`config.mk`:
```
export PLATFORM = asap7
export DESIGN_NAME = slice_scheduler
export DESIGN_NICKNAME = d
export VERILOG_FILES = /design/src/rtl/slice_sched_pkg.sv /design/src/rtl/slice_scheduler_enc_edge_sync.sv /design/src/rtl/slice_scheduler.sv
export SDC_FILE = /design/constraint.sdc
export NUM_CORES = 1
export LEC_CHECK = 0
export BUFFER_PORTS_ARGS = -buffer_cell BUFx4_ASAP7_75t_R
export CAP_MARGIN = 15
export CORE_MARGIN = 1.5
export CORE_UTILIZATION = 50
export CORNER = TC
export DETAILED_ROUTE_END_ITERATION = 8
export PLACE_DENSITY = 0.71
export SLEW_MARGIN = 20
export SYNTH_ARGS = -nofsm -noshare
export SYNTH_HDL_FRONTEND = slang
export SYNTH_SLANG_ARGS = --single-unit
export TNS_END_PERCENT = 50
```
`constraint.sdc`:
```
# times in ps, capacitances in fF
create_clock -name TESTCLK -period 470 [get_ports TESTCLK]
set_input_delay 94 -clock TESTCLK [delete_from_list [all_inputs] [get_ports TESTCLK]]
set_output_delay 94 -clock TESTCLK [all_outputs]
set_load 5 [all_outputs]
```
`src/rtl/slice_sched_pkg.sv`:
```
`default_nettype none
// ============================================================================
// Module      : slice_sched_pkg
// Description : Shared types and constants for the volumetric-display slice
//               scheduler: FSM state encoding, slice-index width helper and
//               default timing constants.
// Revision    : 1.0 - initial release
// ============================================================================
package slice_sched_pkg;

    typedef enum logic [2:0] {
        CFG_SHIFT = 3'd0,   // shifting a control-latch word
        CFG_LAT   = 3'd1,   // strobing LAT for a control write
        WAIT_HOME = 3'd2,   // configured, waiting for first home pulse
        PRELOAD   = 3'd3,   // shifting grayscale for the next slice
        ARMED     = 3'd4,   // preload complete, waiting for slice tick
        LATCH     = 3'd5    // strobing LAT to display the preloaded slice
    } sched_state_t;

    localparam int c_SLICES_PER_REV = 360;
    localparam int c_CTRL_WRITES    = 2;
    localparam int c_LAT_CYCLES     = 2;

    // Width of a slice index; never narrower than one bit.
    function automatic int slice_width(input int slices);
        return (slices > 1) ? $clog2(slices) : 1;
    endfunction

endpackage
`default_nettype wire

```
`src/rtl/slice_scheduler_enc_edge_sync.sv`:
```
`default_nettype none
// ============================================================================
// Module      : enc_edge_sync
// Description : Two-flop synchroniser for an asynchronous encoder pin followed
//               by a registered rising-edge detector. The pulse appears
//               3 clocks after the pin edge and lasts one clock.
// Ports       : TESTCLK  - clock
//               nReset   - synchronous active-low reset
//               pin      - raw asynchronous pin
//               pulse    - 1-cycle pulse on a synchronised rising edge
// Revision    : 1.0 - initial release
// ============================================================================
module enc_edge_sync (
    input  logic TESTCLK,
    input  logic nReset,
    input  logic pin,
    output logic pulse
);

    logic r_meta;
    logic r_sync;
    logic r_prev;
    logic r_pulse;

    always_ff @(posedge TESTCLK) begin
        if (!nReset) begin
            r_meta  <= 1'b0;
            r_sync  <= 1'b0;
            r_prev  <= 1'b0;
            r_pulse <= 1'b0;
        end else begin
            r_meta  <= pin;
            r_sync  <= r_meta;
            r_prev  <= r_sync;
            r_pulse <= r_sync & ~r_prev;
        end
    end

    assign pulse = r_pulse;

endmodule
`default_nettype wire

```
`src/rtl/slice_scheduler.sv`:
```
`default_nettype none
// ============================================================================
// Module      : slice_scheduler
// Description : Sequences the LED-driver shift engine: control-latch writes
//               after reset / on request, lock to encoder home, grayscale
//               preload of the next slice and LAT on every slice tick.
// Ports       : TESTCLK, nReset      - clock, synchronous active-low reset
//               enc_home, enc_tick   - raw encoder pins (asynchronous)
//               cfg_update           - request a control-latch rewrite
//               sh_start/sel/slice   - shift-engine command
//               sh_done              - shift-engine completion pulse
//               lat, disp_slice      - driver latch strobe, displayed slice
//               locked, overrun, rev_err, overrun_cnt - status
// Revision    : 1.0 - initial release
// ============================================================================
module slice_scheduler
    import slice_sched_pkg::*;
#(
    parameter int SLICES_PER_REV = c_SLICES_PER_REV,
    parameter int SLICE_W        = slice_width(SLICES_PER_REV),
    parameter int CTRL_WRITES    = c_CTRL_WRITES,
    parameter int LAT_CYCLES     = c_LAT_CYCLES
) (
    input  logic               TESTCLK,
    input  logic               nReset,
    input  logic               enc_home,
    input  logic               enc_tick,
    input  logic               cfg_update,
    output logic               sh_start,
    output logic               sh_sel,
    output logic [SLICE_W-1:0] sh_slice,
    input  logic               sh_done,
    output logic               lat,
    output logic [SLICE_W-1:0] disp_slice,
    output logic               locked,
    output logic               overrun,
    output logic               rev_err,
    output logic [7:0]         overrun_cnt
);

    localparam int c_LAT_W = (LAT_CYCLES > 1) ? $clog2(LAT_CYCLES) : 1;
    localparam int c_WR_W  = $clog2(CTRL_WRITES + 1);
    localparam int c_CNT_W = $clog2(SLICES_PER_REV + 2);

    logic w_home;
    logic w_tick;

    enc_edge_sync u_home_sync (
        .TESTCLK (TESTCLK),
        .nReset  (nReset),
        .pin     (enc_home),
        .pulse   (w_home)
    );

    enc_edge_sync u_tick_sync (
        .TESTCLK (TESTCLK),
        .nReset  (nReset),
        .pin     (enc_tick),
        .pulse   (w_tick)
    );

    sched_state_t       r_state,       w_state_nxt;
    logic [c_LAT_W-1:0] r_lat_cnt,     w_lat_cnt_nxt;
    logic [c_WR_W-1:0]  r_wr_cnt,      w_wr_cnt_nxt;
    logic [c_CNT_W-1:0] r_tick_cnt,    w_tick_cnt_nxt;
    logic [SLICE_W-1:0] r_target,      w_target_nxt;
    logic [SLICE_W-1:0] r_sh_slice,    w_sh_slice_nxt;
    logic [SLICE_W-1:0] r_disp_slice,  w_disp_slice_nxt;
    logic [7:0]         r_overrun_cnt, w_overrun_cnt_nxt;
    logic r_busy,     w_busy_nxt;      // shift in flight, waiting for sh_done
    logic r_cfg_done, w_cfg_done_nxt;  // first configuration has completed
    logic r_cfg_pend, w_cfg_pend_nxt;
    logic r_home_pend, w_home_pend_nxt; // target must restart at 0 on next preload
    logic r_sh_start, w_sh_start_nxt;
    logic r_sh_sel,   w_sh_sel_nxt;
    logic r_lat,      w_lat_nxt;
    logic r_locked,   w_locked_nxt;
    logic r_overrun,  w_overrun_nxt;
    logic r_rev_err,  w_rev_err_nxt;

    logic              w_home_lk;
    logic              w_tick_eff;
    logic              w_tick_accept;
    logic              w_lat_last;
    logic [c_WR_W-1:0] w_wr_inc;

    // Home wins over a coincident tick; the tick is simply dropped.
    assign w_home_lk     = w_home & r_locked;
    assign w_tick_eff    = w_tick & ~w_home;
    assign w_tick_accept = w_tick_eff && (r_state == ARMED) && !r_cfg_pend;
    assign w_lat_last    = (r_lat_cnt == c_LAT_W'(LAT_CYCLES - 1));
    assign w_wr_inc      = r_wr_cnt + c_WR_W'(1);

    always_comb begin
        w_state_nxt       = r_state;
        w_lat_cnt_nxt     = r_lat_cnt;
        w_wr_cnt_nxt      = r_wr_cnt;
        w_tick_cnt_nxt    = r_tick_cnt;
        w_target_nxt      = r_target;
        w_sh_slice_nxt    = r_sh_slice;
        w_disp_slice_nxt  = r_disp_slice;
        w_overrun_cnt_nxt = r_overrun_cnt;
        w_busy_nxt        = r_busy;
        w_cfg_done_nxt    = r_cfg_done;
        w_cfg_pend_nxt    = r_cfg_pend | cfg_update;
        w_home_pend_nxt   = r_home_pend;
        w_sh_start_nxt    = 1'b0;
        w_sh_sel_nxt      = r_sh_sel;
        w_lat_nxt         = r_lat;
        w_locked_nxt      = r_locked;
        w_overrun_nxt     = r_overrun;
        w_rev_err_nxt     = r_rev_err;

        if (w_home_lk) begin
            if (r_tick_cnt != c_CNT_W'(SLICES_PER_REV)) begin
                w_rev_err_nxt = 1'b1;
            end
            w_tick_cnt_nxt  = '0;
            w_home_pend_nxt = 1'b1;
        end

        // Any post-lock tick that cannot be latched right now is dropped.
        if (w_tick_eff && r_locked && !w_tick_accept) begin
            w_overrun_nxt = 1'b1;
            if (r_overrun_cnt != 8'hFF) begin
                w_overrun_cnt_nxt = r_overrun_cnt + 8'd1;
            end
        end

        case (r_state)
            CFG_SHIFT: begin
                if (!r_busy) begin
                    w_sh_start_nxt = 1'b1;
                    w_sh_sel_nxt   = 1'b1;
                    w_busy_nxt     = 1'b1;
                end else if (sh_done) begin
                    w_busy_nxt    = 1'b0;
                    w_lat_nxt     = 1'b1;
                    w_lat_cnt_nxt = '0;
                    w_state_nxt   = CFG_LAT;
                end
            end
            CFG_LAT: begin
                if (w_lat_last) begin
                    w_lat_nxt     = 1'b0;
                    w_lat_cnt_nxt = '0;
                    if (w_wr_inc < c_WR_W'(CTRL_WRITES)) begin
                        w_wr_cnt_nxt = w_wr_inc;
                        w_state_nxt  = CFG_SHIFT;
                    end else begin
                        w_wr_cnt_nxt = '0;
                        if (!r_cfg_done) begin
                            w_cfg_done_nxt = 1'b1;
                            w_state_nxt    = WAIT_HOME;
                        end else begin
                            w_state_nxt = PRELOAD;
                        end
                    end
                end else begin
                    w_lat_cnt_nxt = r_lat_cnt + c_LAT_W'(1);
                end
            end
            WAIT_HOME: begin
                if (w_home) begin
                    w_target_nxt    = '0;
                    w_tick_cnt_nxt  = '0;
                    w_locked_nxt    = 1'b1;
                    w_home_pend_nxt = 1'b0;
                    w_state_nxt     = PRELOAD;
                end
            end
            PRELOAD: begin
                if (!r_busy) begin
                    w_sh_start_nxt = 1'b1;
                    w_sh_sel_nxt   = 1'b0;
                    w_busy_nxt     = 1'b1;
                    if (r_home_pend || w_home_lk) begin
                        w_sh_slice_nxt  = '0;
                        w_target_nxt    = '0;
                        w_home_pend_nxt = 1'b0;
                    end else begin
                        w_sh_slice_nxt = r_target;
                    end
                end else if (sh_done) begin
                    w_busy_nxt = 1'b0;
                    if (r_cfg_pend) begin
                        w_cfg_pend_nxt = 1'b0;
                        w_state_nxt    = CFG_SHIFT;
                    end else if (!(r_home_pend || w_home_lk)) begin
                        w_state_nxt = ARMED;
                    end
                    // A home during the shift stays in PRELOAD to reissue slice 0.
                end
            end
            ARMED: begin
                if (w_home_lk) begin
                    w_state_nxt = PRELOAD;
                end else if (r_cfg_pend) begin
                    w_cfg_pend_nxt = 1'b0;
                    w_state_nxt    = CFG_SHIFT;
                end else if (w_tick_accept) begin
                    w_lat_nxt        = 1'b1;
                    w_lat_cnt_nxt    = '0;
                    w_disp_slice_nxt = r_target;
                    w_target_nxt     = (r_target == SLICE_W'(SLICES_PER_REV - 1)) ?
                                       '0 : r_target + SLICE_W'(1);
                    if (r_tick_cnt != c_CNT_W'(SLICES_PER_REV + 1)) begin
                        w_tick_cnt_nxt = r_tick_cnt + c_CNT_W'(1);
                    end
                    w_state_nxt = LATCH;
                end
            end
            LATCH: begin
                if (w_lat_last) begin
                    w_lat_nxt     = 1'b0;
                    w_lat_cnt_nxt = '0;
                    w_state_nxt   = PRELOAD;
                end else begin
                    w_lat_cnt_nxt = r_lat_cnt + c_LAT_W'(1);
                end
            end
            default: begin
                w_state_nxt = CFG_SHIFT;
            end
        endcase
    end

    always_ff @(posedge TESTCLK) begin
        if (!nReset) begin
            r_state       <= CFG_SHIFT;
            r_lat_cnt     <= '0;
            r_wr_cnt      <= '0;
            r_tick_cnt    <= '0;
            r_target      <= '0;
            r_sh_slice    <= '0;
            r_disp_slice  <= '0;
            r_overrun_cnt <= '0;
            r_busy        <= 1'b0;
            r_cfg_done    <= 1'b0;
            r_cfg_pend    <= 1'b0;
            r_home_pend   <= 1'b0;
            r_sh_start    <= 1'b0;
            r_sh_sel      <= 1'b0;
            r_lat         <= 1'b0;
            r_locked      <= 1'b0;
            r_overrun     <= 1'b0;
            r_rev_err     <= 1'b0;
        end else begin
            r_state       <= w_state_nxt;
            r_lat_cnt     <= w_lat_cnt_nxt;
            r_wr_cnt      <= w_wr_cnt_nxt;
            r_tick_cnt    <= w_tick_cnt_nxt;
            r_target      <= w_target_nxt;
            r_sh_slice    <= w_sh_slice_nxt;
            r_disp_slice  <= w_disp_slice_nxt;
            r_overrun_cnt <= w_overrun_cnt_nxt;
            r_busy        <= w_busy_nxt;
            r_cfg_done    <= w_cfg_done_nxt;
            r_cfg_pend    <= w_cfg_pend_nxt;
            r_home_pend   <= w_home_pend_nxt;
            r_sh_start    <= w_sh_start_nxt;
            r_sh_sel      <= w_sh_sel_nxt;
            r_lat         <= w_lat_nxt;
            r_locked      <= w_locked_nxt;
            r_overrun     <= w_overrun_nxt;
            r_rev_err     <= w_rev_err_nxt;
        end
    end

    assign sh_start    = r_sh_start;
    assign sh_sel      = r_sh_sel;
    assign sh_slice    = r_sh_slice;
    assign lat         = r_lat;
    assign disp_slice  = r_disp_slice;
    assign locked      = r_locked;
    assign overrun     = r_overrun;
    assign rev_err     = r_rev_err;
    assign overrun_cnt = r_overrun_cnt;

endmodule
`default_nettype wire
```
==> results list, run 1 <==
- Number of remaining DRC errors: 0
- Count of placed standard cells including taps: slightly below 500
- The design draws 445 µW.
* Wire length of the first global-routing pass: around 1500 µm
* Run status: finished, final reports clean
- Arrival time at the worst endpoint: ~400 ps
- Worst slew margin relative to its limit: 0.649
* Number of routed nets with antenna violations: 0
- Total area of multi-input combinational cells: ~26 µm²
- Post-CTS setup buffer count: 0
- The H-tree was split into 3 levels.
- Number of fillers in the final layout: about 530
- Most area-consuming cells after synthesis: DFFHQNx1_ASAP7_75t_R, OA21x2_ASAP7_75t_R, OR3x1_ASAP7_75t_R
- Cell-by-cell trace of the critical path: NAND2x1 -> OR3x1 -> AO32x1 -> OA31x2 -> OA21x2
- Counting I/O delays and the setup requirement, the final critical path takes roughly 360 ps.
* Starting DRC count in detailed routing: between 100 and 150
- The number of global-route vias before repair was roughly 3300.
- Max-slew violation count: 0
- The number of nets handed over by synthesis was ~400.
* Top-count cell post-synth: DFFHQNx1_ASAP7_75t_R
- Path category of the worst min-delay check: register to register
* Iteration count of the initial detailed-routing pass: 4
* Maximum number of pins on one net before global-route repair: 54
* Number of distinct library cells after synthesis: 38
* Placer congestion estimate: 0.552
- Relative to the synthesized area, the layout overhead comes to 12.3%.
- Between clock sinks in the finished design, the worst skew comes to 6.19 ps.
- In the global route stage, overall resource usage came out at 0.0684.
* Measured slew at the worst slew-check pin: about 110 ps
- Simple-gate area share of the yosys netlist: 0.279
- Max Root-Sink Buffers: 2
* DRT M2 WL: just under 400 µm
- Overflow left after global routing: 0
- Fraction of the cycle the final worst path needs: 0.757
* Count of cells resized by post-cts repair: 0
- Measured on the finished design, the core utilization comes to 0.582.
- The worst setup path is of the register to register kind.
- Synthesized-area fraction occupied by xor and xnor cells: 0.0223
- TritonCTS clock tree: built
* Number of standard cells after synthesis: ~400
* Effective utilization at floorplan: 0.518
- Static timing analysis puts the maximum clock frequency at between 2000 and 3000 MHz.
* Final hold viol count: 0
- Clock sinks: 67
- The number of antenna diodes in the final layout is 0.
- Net switching power figure: 140 µW
- The mapped netlist covers between 50 and 60 µm².
- Later-pin clock latency in the skew report: about 63 ps
* Syn_area_per_cell: roughly 0.13 µm²
- Of all cell types, the one taking the most synthesized area is DFFHQNx1_ASAP7_75t_R.
- Flop pwr share: 0.430
* Num CTS Buffers: 9
- Die outline area: ~170 µm²
* Routed via count: approximately 3600
* Leakage Power: ~56 nW
- Die span in y: about 13 µm
* Total of flip-flops plus latches after synthesis: 67
* Routed wire length: approximately 940 µm
- Of the total power, the clock network draws 0.279.
- For this run, the slowest stage of the critical path takes roughly 100 ps.
* Final layout net count: ~440
- After detailed routing, the average wire length per cell comes to approximately 1.9 µm.
- Standard cell with the maximum stage delay on the critical path: DFFHQNx1_ASAP7_75t_R
* Min Hold Slack: about 49 ps
* Number of cells in the finished layout apart from fillers: 508
- Routed length on M3: ~440 µm
* Hpwl dp: between 600 and 700 µm
- IO buf count: 37
- Largest fanout of any net on the critical path: 14
* Hold-fix buffers, CTS: 0
* Average vias per placed instance: around 7.2
- IR analysis of the VDD net gives a maximum drop of approximately 0.0023 V.
* Required time of the worst setup path: ~520 ps
- Of the post-synthesis cell area, the dominant cell type holds 0.388.
* Wire length on M4: between 80 and 90 µm
- Max-cap violations in this run came to 0.
* Buffer cell driving the clock tree root: BUFx2_ASAP7_75t_R
- Kind of end point of the critical path: register
- FFs w/ async S/R, synth: 0
* Chip Width: 13.0 µm
* FP Rows: 36
- Of the total synthesized cell area, the portion taken by full adders, half adders and majority gates is 0.
* Category of the worst setup path launch point: register
- Of the cells placed in the final design, the portion with a size suffix greater than 1 is 0.358.
- Adding up every negative setup slack in the final design gives 0 ps.
* Top cell types by occurrence after synthesis: DFFHQNx1_ASAP7_75t_R, INVx1_ASAP7_75t_R, OR3x1_ASAP7_75t_R
- After clock tree synthesis, the clock-pin slew on the worst setup and hold paths is about 36 ps.
* Most instantiated flip-flop cell in the synthesis netlist: DFFHQNx1_ASAP7_75t_R
* Internal Pwr Total: between 300 and 400 µW
- After floorplanning, the core was sized to cover between 90 and 100 µm².
- Setup repair after global routing left no endpoint under its margin.
* Area fraction in compound gates after synthesis: 0.223
* Final Setup Violations: 0
- Proportion of power drawn by combinational gates: 0.290
- Switching portion of total power: 0.315
- Pwr per Cell Area: roughly 8000 mW/mm²
- The sequential cells in the finished layout cover a total of slightly below 20 µm².
* Number of warning messages in the yosys log: 1
- 38 I/O pins were placed.
* Dominant combinational cell family by area after synthesis: simple AND/OR/NAND/NOR gates
- Register area share after synthesis: 0.388
## kinds of logic after synthesis
| group | count (synthesis) |
|---|---|
| AOI/OAI and AO/OA | 95 |
| buffers and inverters | 78 |
| DFF | 67 |
| and+or+nand+nor | 152 |
| xor gates and xnor gates | 7 |
## cell type report
| class | count | area share |
|---|---|---|
| multi-input combinational | 254 | 0.467 |
| sequential | 67 | 0.346 |
| timing repair buffer | 40 | 0.0715 |
| inverter | 59 | 0.0465 |
| tap | 72 | 0.0372 |
| clock buffer | 14 | 0.0292 |
| clock inverter | 2 | 0.00258 |
## cells in the final DEF, fill, tap and decap left out, drive strengths merged
cell type  count
DFFHQN        67
INV           61
BUF           54
OR3           34
OA21          31
AND3          25
AND2          22
OA211         21
NOR2          20
NAND2         16
AO21          12
OR4           10
OR2            9
OAI21          7
AND4           6
XNOR2          6
OR5            5
AND5           4
OA31           4
AOI21          4
AO32           3
AO221          2
AOI211         2
OAI22          2
AO22           2
OA22           1
XOR2           1
AO31           1
AOI22          1
AO33           1
AOI221         1
NOR3           1
## state kept, by name (all words and copies together), names as in the netlist, 3 cells and up
signal and flops:
disp_slice 9, r_target 9, r_tick_cnt 9, sh_slice 9, overrun_cnt 8, r_state 3
## power by group through the flow
| stage | combinational [mW] | sequential [mW] | clock [mW] |
|---|---|---|---|
| floorplan | 0.118 | 0.197 | 0 |
| global placement | 0.127 | 0.199 | 0 |
| detailed placement | 0.127 | 0.199 | 0 |
| CTS | 0.128 | 0.192 | 0.126 |
| global route | 0.134 | 0.192 | 0.131 |
| finish | 0.129 | 0.192 | 0.124 |
## metal layers
metal,vias to the layer above,global-route usage,share of wire
M3,219,0.134,0.47
M4,32,0.0213,0.091
M6,0,0,0
M1,1449,-,-
M2,1941,0.160,0.41
M5,0,0.0188,0.027
M7,-,0,0
## metrics by stage
step / area, µm² / setup WS [ps]
finish: 56.5 / 114
CTS: 56.5 / 116
global placement: 54.7 / 128
detailed placement: 54.7 / 122
floorplan: 50.3 / 203
global route: 56.5 / 102
## final timing paths
kind | start | to | slack (ps) | depth (start not counted)
worst max-delay path | r_state[1] | r_target[4] | 114 | 5
worst min register to register | u_tick_sync.r_prev | u_tick_sync.pulse | 49 | 1
worst min-delay path | u_tick_sync.r_prev | u_tick_sync.pulse | 49 | 1
worst max register to register | r_state[1] | r_target[4] | 114 | 5
## critical path, delay by kind of cell (launching register included)
| kind | cells | cell delay, ps |
|---|---|---|
| AO/OA/AOI/OAI | 3 | 144 |
| flip-flops | 1 | 100 |
| AND/OR/NAND/NOR | 2 | 95 |
No activity file was read; power rests on OpenSTA's default activity.
==> inputs of run 2 (changes only) <==
clock period = 350 ps   (was 470 ps; I/O delays follow)
==> run 2 against run 1 <==
Largest power group unchanged. Global-route usage up 0.13 points. Worst setup slack worse by 75 ps. Non-clock buffer count up 8. Combinational power up 36%. Critical path type unchanged. Power up 38%. Register-to-register slack worse by 75 ps. Clock power up 46%. Cell area up 1.5%. Clock skew down 0.59 ps. Critical path depth unchanged. Sequential share of layout area down 0.53 points.
==> results list, run 2 (synthesis results as in run 1) <==
* Run status: finished, final reports clean
- In the global route stage, overall resource usage came out at 0.0697.
* Clock sinks: 67
- Routability-driven placement finished with a final weighted congestion of 0.546.
- Max Root-Sink Buffers: 2
* Setup slack after layout: about 40 ps
* IO buf count: 37
* Measured slew at the worst slew-check pin: approximately 95 ps
- Final layout net count: between 400 and 500
- Starting DRC count in detailed routing: about 160
* Chip Width: ~13 µm
- Clock latency on the worst-skew pair, taken at its later pin, is 64 ps.
* FP Rows: 36
* Routed via count: between 3000 and 4000
* Category of the critical setup timing path: register to register
- After clock tree synthesis, the setup repair step added 0 buffers.
* Routed wire length: roughly 950 µm
- In this run the standard cell core region covers ~97 µm².
- Setup violations remaining at the end of the flow were counted as 0.
- In the finished design, the share of the clock period the worst path needs comes to 0.886.
- Largest fanout of any net on the critical path: 11
- Antenna Diode Count: 0
- Worst reg2reg path depth: 5
* Kind of end point of the critical path: register
* Iteration count of the initial detailed-routing pass: 4
* Category of the worst setup path launch point: register
- The worst pin sits at a relative slew slack of 0.704.
* Leakage Power: about 57 nW
* Final critical-path required period: between 300 and 400 ps
* Buffer cell driving the clock tree root: BUFx2_ASAP7_75t_R
- Setup repair after global routing left no endpoint under its margin.
- Setup TNS: 0 ps
- Number of fillers in the final layout: 523
* Hpwl dp: 705 µm
* Design Power: a little over 600 µW
* Arrival time at the worst endpoint: roughly 360 ps
- Die span in y: ~13 µm
- The initial utilization of the core area, before any placement, comes to 0.518.
* Most common cell after layout, fill and taps aside: DFFHQNx1_ASAP7_75t_R
* Maximum number of pins on one net before global-route repair: 37
- Total area of multi-input combinational cells: between 20 and 30 µm²
- Hold Crit Depth: 2
- Final design instance area without fill: approximately 57 µm²
* Most used cells in the layout excluding fill and tap cells: DFFHQNx1_ASAP7_75t_R, INVx1_ASAP7_75t_R, BUFx4_ASAP7_75t_R, OR3x1_ASAP7_75t_R, OA21x2_ASAP7_75t_R
- The placed instances occupy a cell area of between 50 and 60 µm².
- Number of routed nets with antenna violations: 0
* Final hold viol count: 0
* Hold-fix buffers, CTS: 0
* Number of remaining DRC errors: 0
- The startpoint identified for the worst hold timing path is enc_tick.
* Worst slack at placement: around 43 ps
- Required time of the worst setup path: slightly above 400 ps
* # Max-Cap Violations: 0
* Count of pins on the block boundary: 38
* Number of global-route vias before repair: 3383
* Number of levels in the clock H-tree: 3
- Average vias per placed instance: between 7 and 8
- The first global-routing pass estimated 1540 µm of wire.
* TritonCTS clock tree: built
* Proportion of layout cells with a drive suffix above 1: 0.369
- Clock-pin slew reported for the worst setup and hold paths after clock tree synthesis: around 34 ps
- Path category of the worst min-delay check: input port to register
- After detailed routing, the average wire length per cell comes to roughly 1.8 µm.
- The number of slew-limit violations in the final report came to 0.
- Area growth from synthesis to layout: 14.0%
* Num CTS Buffers: 9
* Maximum vdd ir drop: ~0.0035 V
- Die outline area: between 150 and 200 µm²
* Worst Setup SP: r_state[1]
- Footprint of the flip-flops and latches: 19.5 µm²
- RR Startpoint: r_state[1]
- Power spread over the standard cell area amounts to ~11000 mW/mm².
* Worst Clk Skew: roughly 5.6 ps
* Count of cells resized by post-cts repair: 0
- Max Freq: ~3200 MHz
- For this run the aggregate overflow at the end of global routing stands at 0.
==> run 2: layer usage <==
metal,global-route usage,vias to the layer above,routed length (µm)
M7,0,-,0
M6,0,0,0
M5,0.0202,0,27
M4,0.0256,34,75
M3,0.134,167,453
M2,0.162,1965,397
M1,-,1465,-
==> run 2: path summary, 6_finish.rpt <==
kind	slack, ps	to
min	27	u_tick_sync.r_meta
min reg2reg	48	u_tick_sync.r_sync
max	40	r_target[2]
max reg2reg	40	r_target[2]
==> run 2: stage by stage <==
step	util	hold WS, ps	std cells
finish	0.591	27.0	516
floorplan	-	48.9	399
detailed placement	0.571	49.2	500
CTS	0.591	24.4	516
global route	0.591	19.7	516
global placement	0.571	48.8	500
==> run 2: where the power goes <==
part           switching [mW]  internal [mW]  total [mW]
sequential             0.0135          0.246       0.260
clock                  0.0821         0.0987       0.181
combinational          0.0926         0.0825       0.175
==> run 2: layout make-up <==
type | count | share of cell area
timing repair buffer | 48 | 0.0826
sequential | 67 | 0.341
clock inverter | 1 | 0.00127
clock buffer | 15 | 0.0330
tap | 72 | 0.0366
inverter | 59 | 0.0457
multi-input combinational | 254 | 0.460
==> run 2: worst max-delay path, cell delays in order (launching register included) <==
cell,delay (ps)
DFFHQNx1_ASAP7_75t_R,91
AND2x4_ASAP7_75t_R,37
AND2x2_ASAP7_75t_R,35
AO32x1_ASAP7_75t_R,64
OA31x2_ASAP7_75t_R,48
OA21x2_ASAP7_75t_R,21
==> inputs of run 3 (changes only) <==
CTS_BUF_LIST = BUFx4_ASAP7_75t_R   (was default)
==> run 3 against run 2 <==
Core utilization is 0.57 points lower. Clock power is 23% lower. Via count is 0.19% lower. Wire length is 0.63% higher. Flip-flop and latch count stayed put. Largest cell class unchanged. First-iteration DRC count is 4.9% lower. Critical path depth stayed put. Die area stayed put. Power is 6.7% lower.
==> results list, run 3 (synthesis results as in run 1) <==
* Measured slew at the worst slew-check pin: just over 90 ps
* CP top delay family: compound AO/OA/AOI/OAI gates
* Most common cell after layout, fill and taps aside: DFFHQNx1_ASAP7_75t_R
- In this run the power density over the cells is ~10000 mW/mm².
* Count of cells resized by post-cts repair: 0
- Average vias per placed instance: between 7 and 8
- Die span in y: between 10 and 15 µm
* RSZ-0062 raised after global routing: false
- The clock arrives with 3.90 ps of skew.
- Routed via count: approximately 3600
* Wirelength per Cell: between 1.5 and 2 µm
- The critical path contains buffers and inverters numbering 0 combined.
- The initial utilization of the core area, before any placement, comes to 0.518.
- Number of global-route vias before repair: 3377
- At the worst endpoint, the required time is 400 ps.
* Iteration count of the initial detailed-routing pass: 4
- In this run the remaining antenna-violating nets after routing total 0.
* Clock-pin slew reported for the worst setup and hold paths after clock tree synthesis: 22 ps
- Hpwl dp: between 700 and 800 µm
- Later-pin clock latency in the skew report: 62 ps
- STA classifies the critical path endpoint as a register.
* Hold-fix buffers, CTS: 0
- The min-delay analysis places its worst path in the category input port to register.
- No sink is reached through more buffers than the 2 on the longest clock path.
* Number of fillers in the final layout: ~530
- Category of the critical setup timing path: register to register
* Final hold viol count: 0
* # Max-Cap Violations: 0
* Number of cells in the finished layout apart from fillers: between 500 and 600
- From synthesis to final layout, the design area changed by 12.9%.
- Max Freq: between 3000 and 4000 MHz
- TritonCTS built the clock tree.
- The number of slew-limit violations in the final report is 0.
- Final Setup Violations: 0
* Num CTS Buffers: 9
- Count of placed standard cells including taps: 500
- Die outline area: around 170 µm²
* Antenna Diode Count: 0
- Count of pins on the block boundary: 38
- Leakage Power: ~56 nW
* Clock sinks: between 60 and 70
* Routed wire length: roughly 960 µm
- Entering global routing, the biggest net connects 37 pins.
- Wire length of the first global-routing pass: 1550 µm
- Buffers placed on the I/O ports in this run total 37.
- Instance area after placement: 55.4 µm²
* Cell-by-cell trace of the critical path: AND2x4 -> AND2x2 -> AO32x1 -> OA31x2 -> OA21x2
* Final layout net count: ~450
* Number of levels in the clock H-tree: 3
- The run finished with clean final reports.
* Chip Width: 13.0 µm
- In this run the worst path has a maximum fanout of 11.
- The worst setup path is launched from a register.
* Worst slew margin relative to its limit: 0.709
* Arrival time at the worst endpoint: approximately 360 ps
* Delay contributed by the slowest stage of the critical path: slightly below 90 ps
- The finished cells cover between 50 and 60 µm².
- In the layout the commonest cells are DFFHQNx1_ASAP7_75t_R, INVx1_ASAP7_75t_R, BUFx4_ASAP7_75t_R, OR3x1_ASAP7_75t_R, OA21x2_ASAP7_75t_R.
* Fraction of the cycle the final worst path needs: 0.885
* Buffer cell driving the clock tree root: BUFx4_ASAP7_75t_R
* Number of remaining DRC errors: 0
- Final critical-path required period: approximately 310 ps
- Of the cells placed in the final design, the portion with a size suffix greater than 1 is 0.369.
- The first routing iteration left roughly 160 violations.
- Setup TNS: 0 ps
- At the end of routability-driven placement, the weighted congestion stood at 0.546.
- Placeable core area: between 90 and 100 µm²
* FP Rows: 36
* Post-CTS setup buffer count: 0
- In the global route stage, overall resource usage came out at 0.0707.
- Overflow left after global routing: 0
- Maximum vdd ir drop: ~0.0032 V
* Standard cell with the maximum stage delay on the critical path: DFFHQNx1_ASAP7_75t_R
-- run 3: changes by cell type in the layout (fill, tap and decap cells not counted), sizes merged --
cell	before	now
BUF	63	58
INV	60	65
-- run 3: layer usage --
layer,global-route usage,up-vias,routed length [µm]
M7,0,-,0
M6,0,0,0
M5,0.0239,0,30
M4,0.0235,34,77
M3,0.136,180,456
M2,0.163,1945,396
M1,-,1465,-
-- run 3: final cells by class --
| type | instances | area, µm² | share of cell area |
|---|---|---|---|
| Inverter | 59 | 2.62 | 0.0462 |
| Timing Repair Buffer | 48 | 4.74 | 0.0834 |
| Clock buffer | 10 | 1.02 | 0.0180 |
| Tap cell | 72 | 2.10 | 0.0370 |
| Sequential cell | 67 | 19.5 | 0.344 |
| Multi-Input combinational cell | 254 | 26.4 | 0.465 |
| Clock inverter | 6 | 0.394 | 0.00693 |
-- run 3: worst paths after layout --
path                                         start                 end  slack [ps]  cells past startpoint
worst max-delay path                    r_state[1]         r_target[2]          40                      5
worst min register to register  u_tick_sync.r_meta  u_tick_sync.r_sync          49                      1
worst min-delay path                      enc_home  u_home_sync.r_meta          32                      2
worst max register to register          r_state[1]         r_target[2]          40                      5
-- run 3: through the flow --
step / setup slack [ps] / total power, mW / utilization / hold WS (ps)
2_1_floorplan: 82.9 / 0.424 / - / 48.9
3_3_place_gp: 48.0 / 0.443 / 0.571 / 48.8
3_5_place_dp: 42.5 / 0.445 / 0.571 / 49.2
4_1_cts: 44.0 / 0.576 / 0.585 / 30.9
5_1_grt: 33.5 / 0.593 / 0.585 / 27.1
6_report: 40.1 / 0.574 / 0.585 / 31.9
-- run 3: worst reg2reg max path, stage by stage (launching register included) --
cell and delay, ps:
DFFHQNx1_ASAP7_75t_R 89, AND2x4_ASAP7_75t_R 37, AND2x2_ASAP7_75t_R 35, AO32x1_ASAP7_75t_R 66, OA31x2_ASAP7_75t_R 49, OA21x2_ASAP7_75t_R 21
-- run 3: report_power, final --
group / total, mW / internal (mW) / switching, mW
logic: 0.175 / 0.0825 / 0.0929
registers: 0.260 / 0.247 / 0.0136
clock network: 0.139 / 0.0565 / 0.0821
total: 0.574 / 0.386 / 0.189
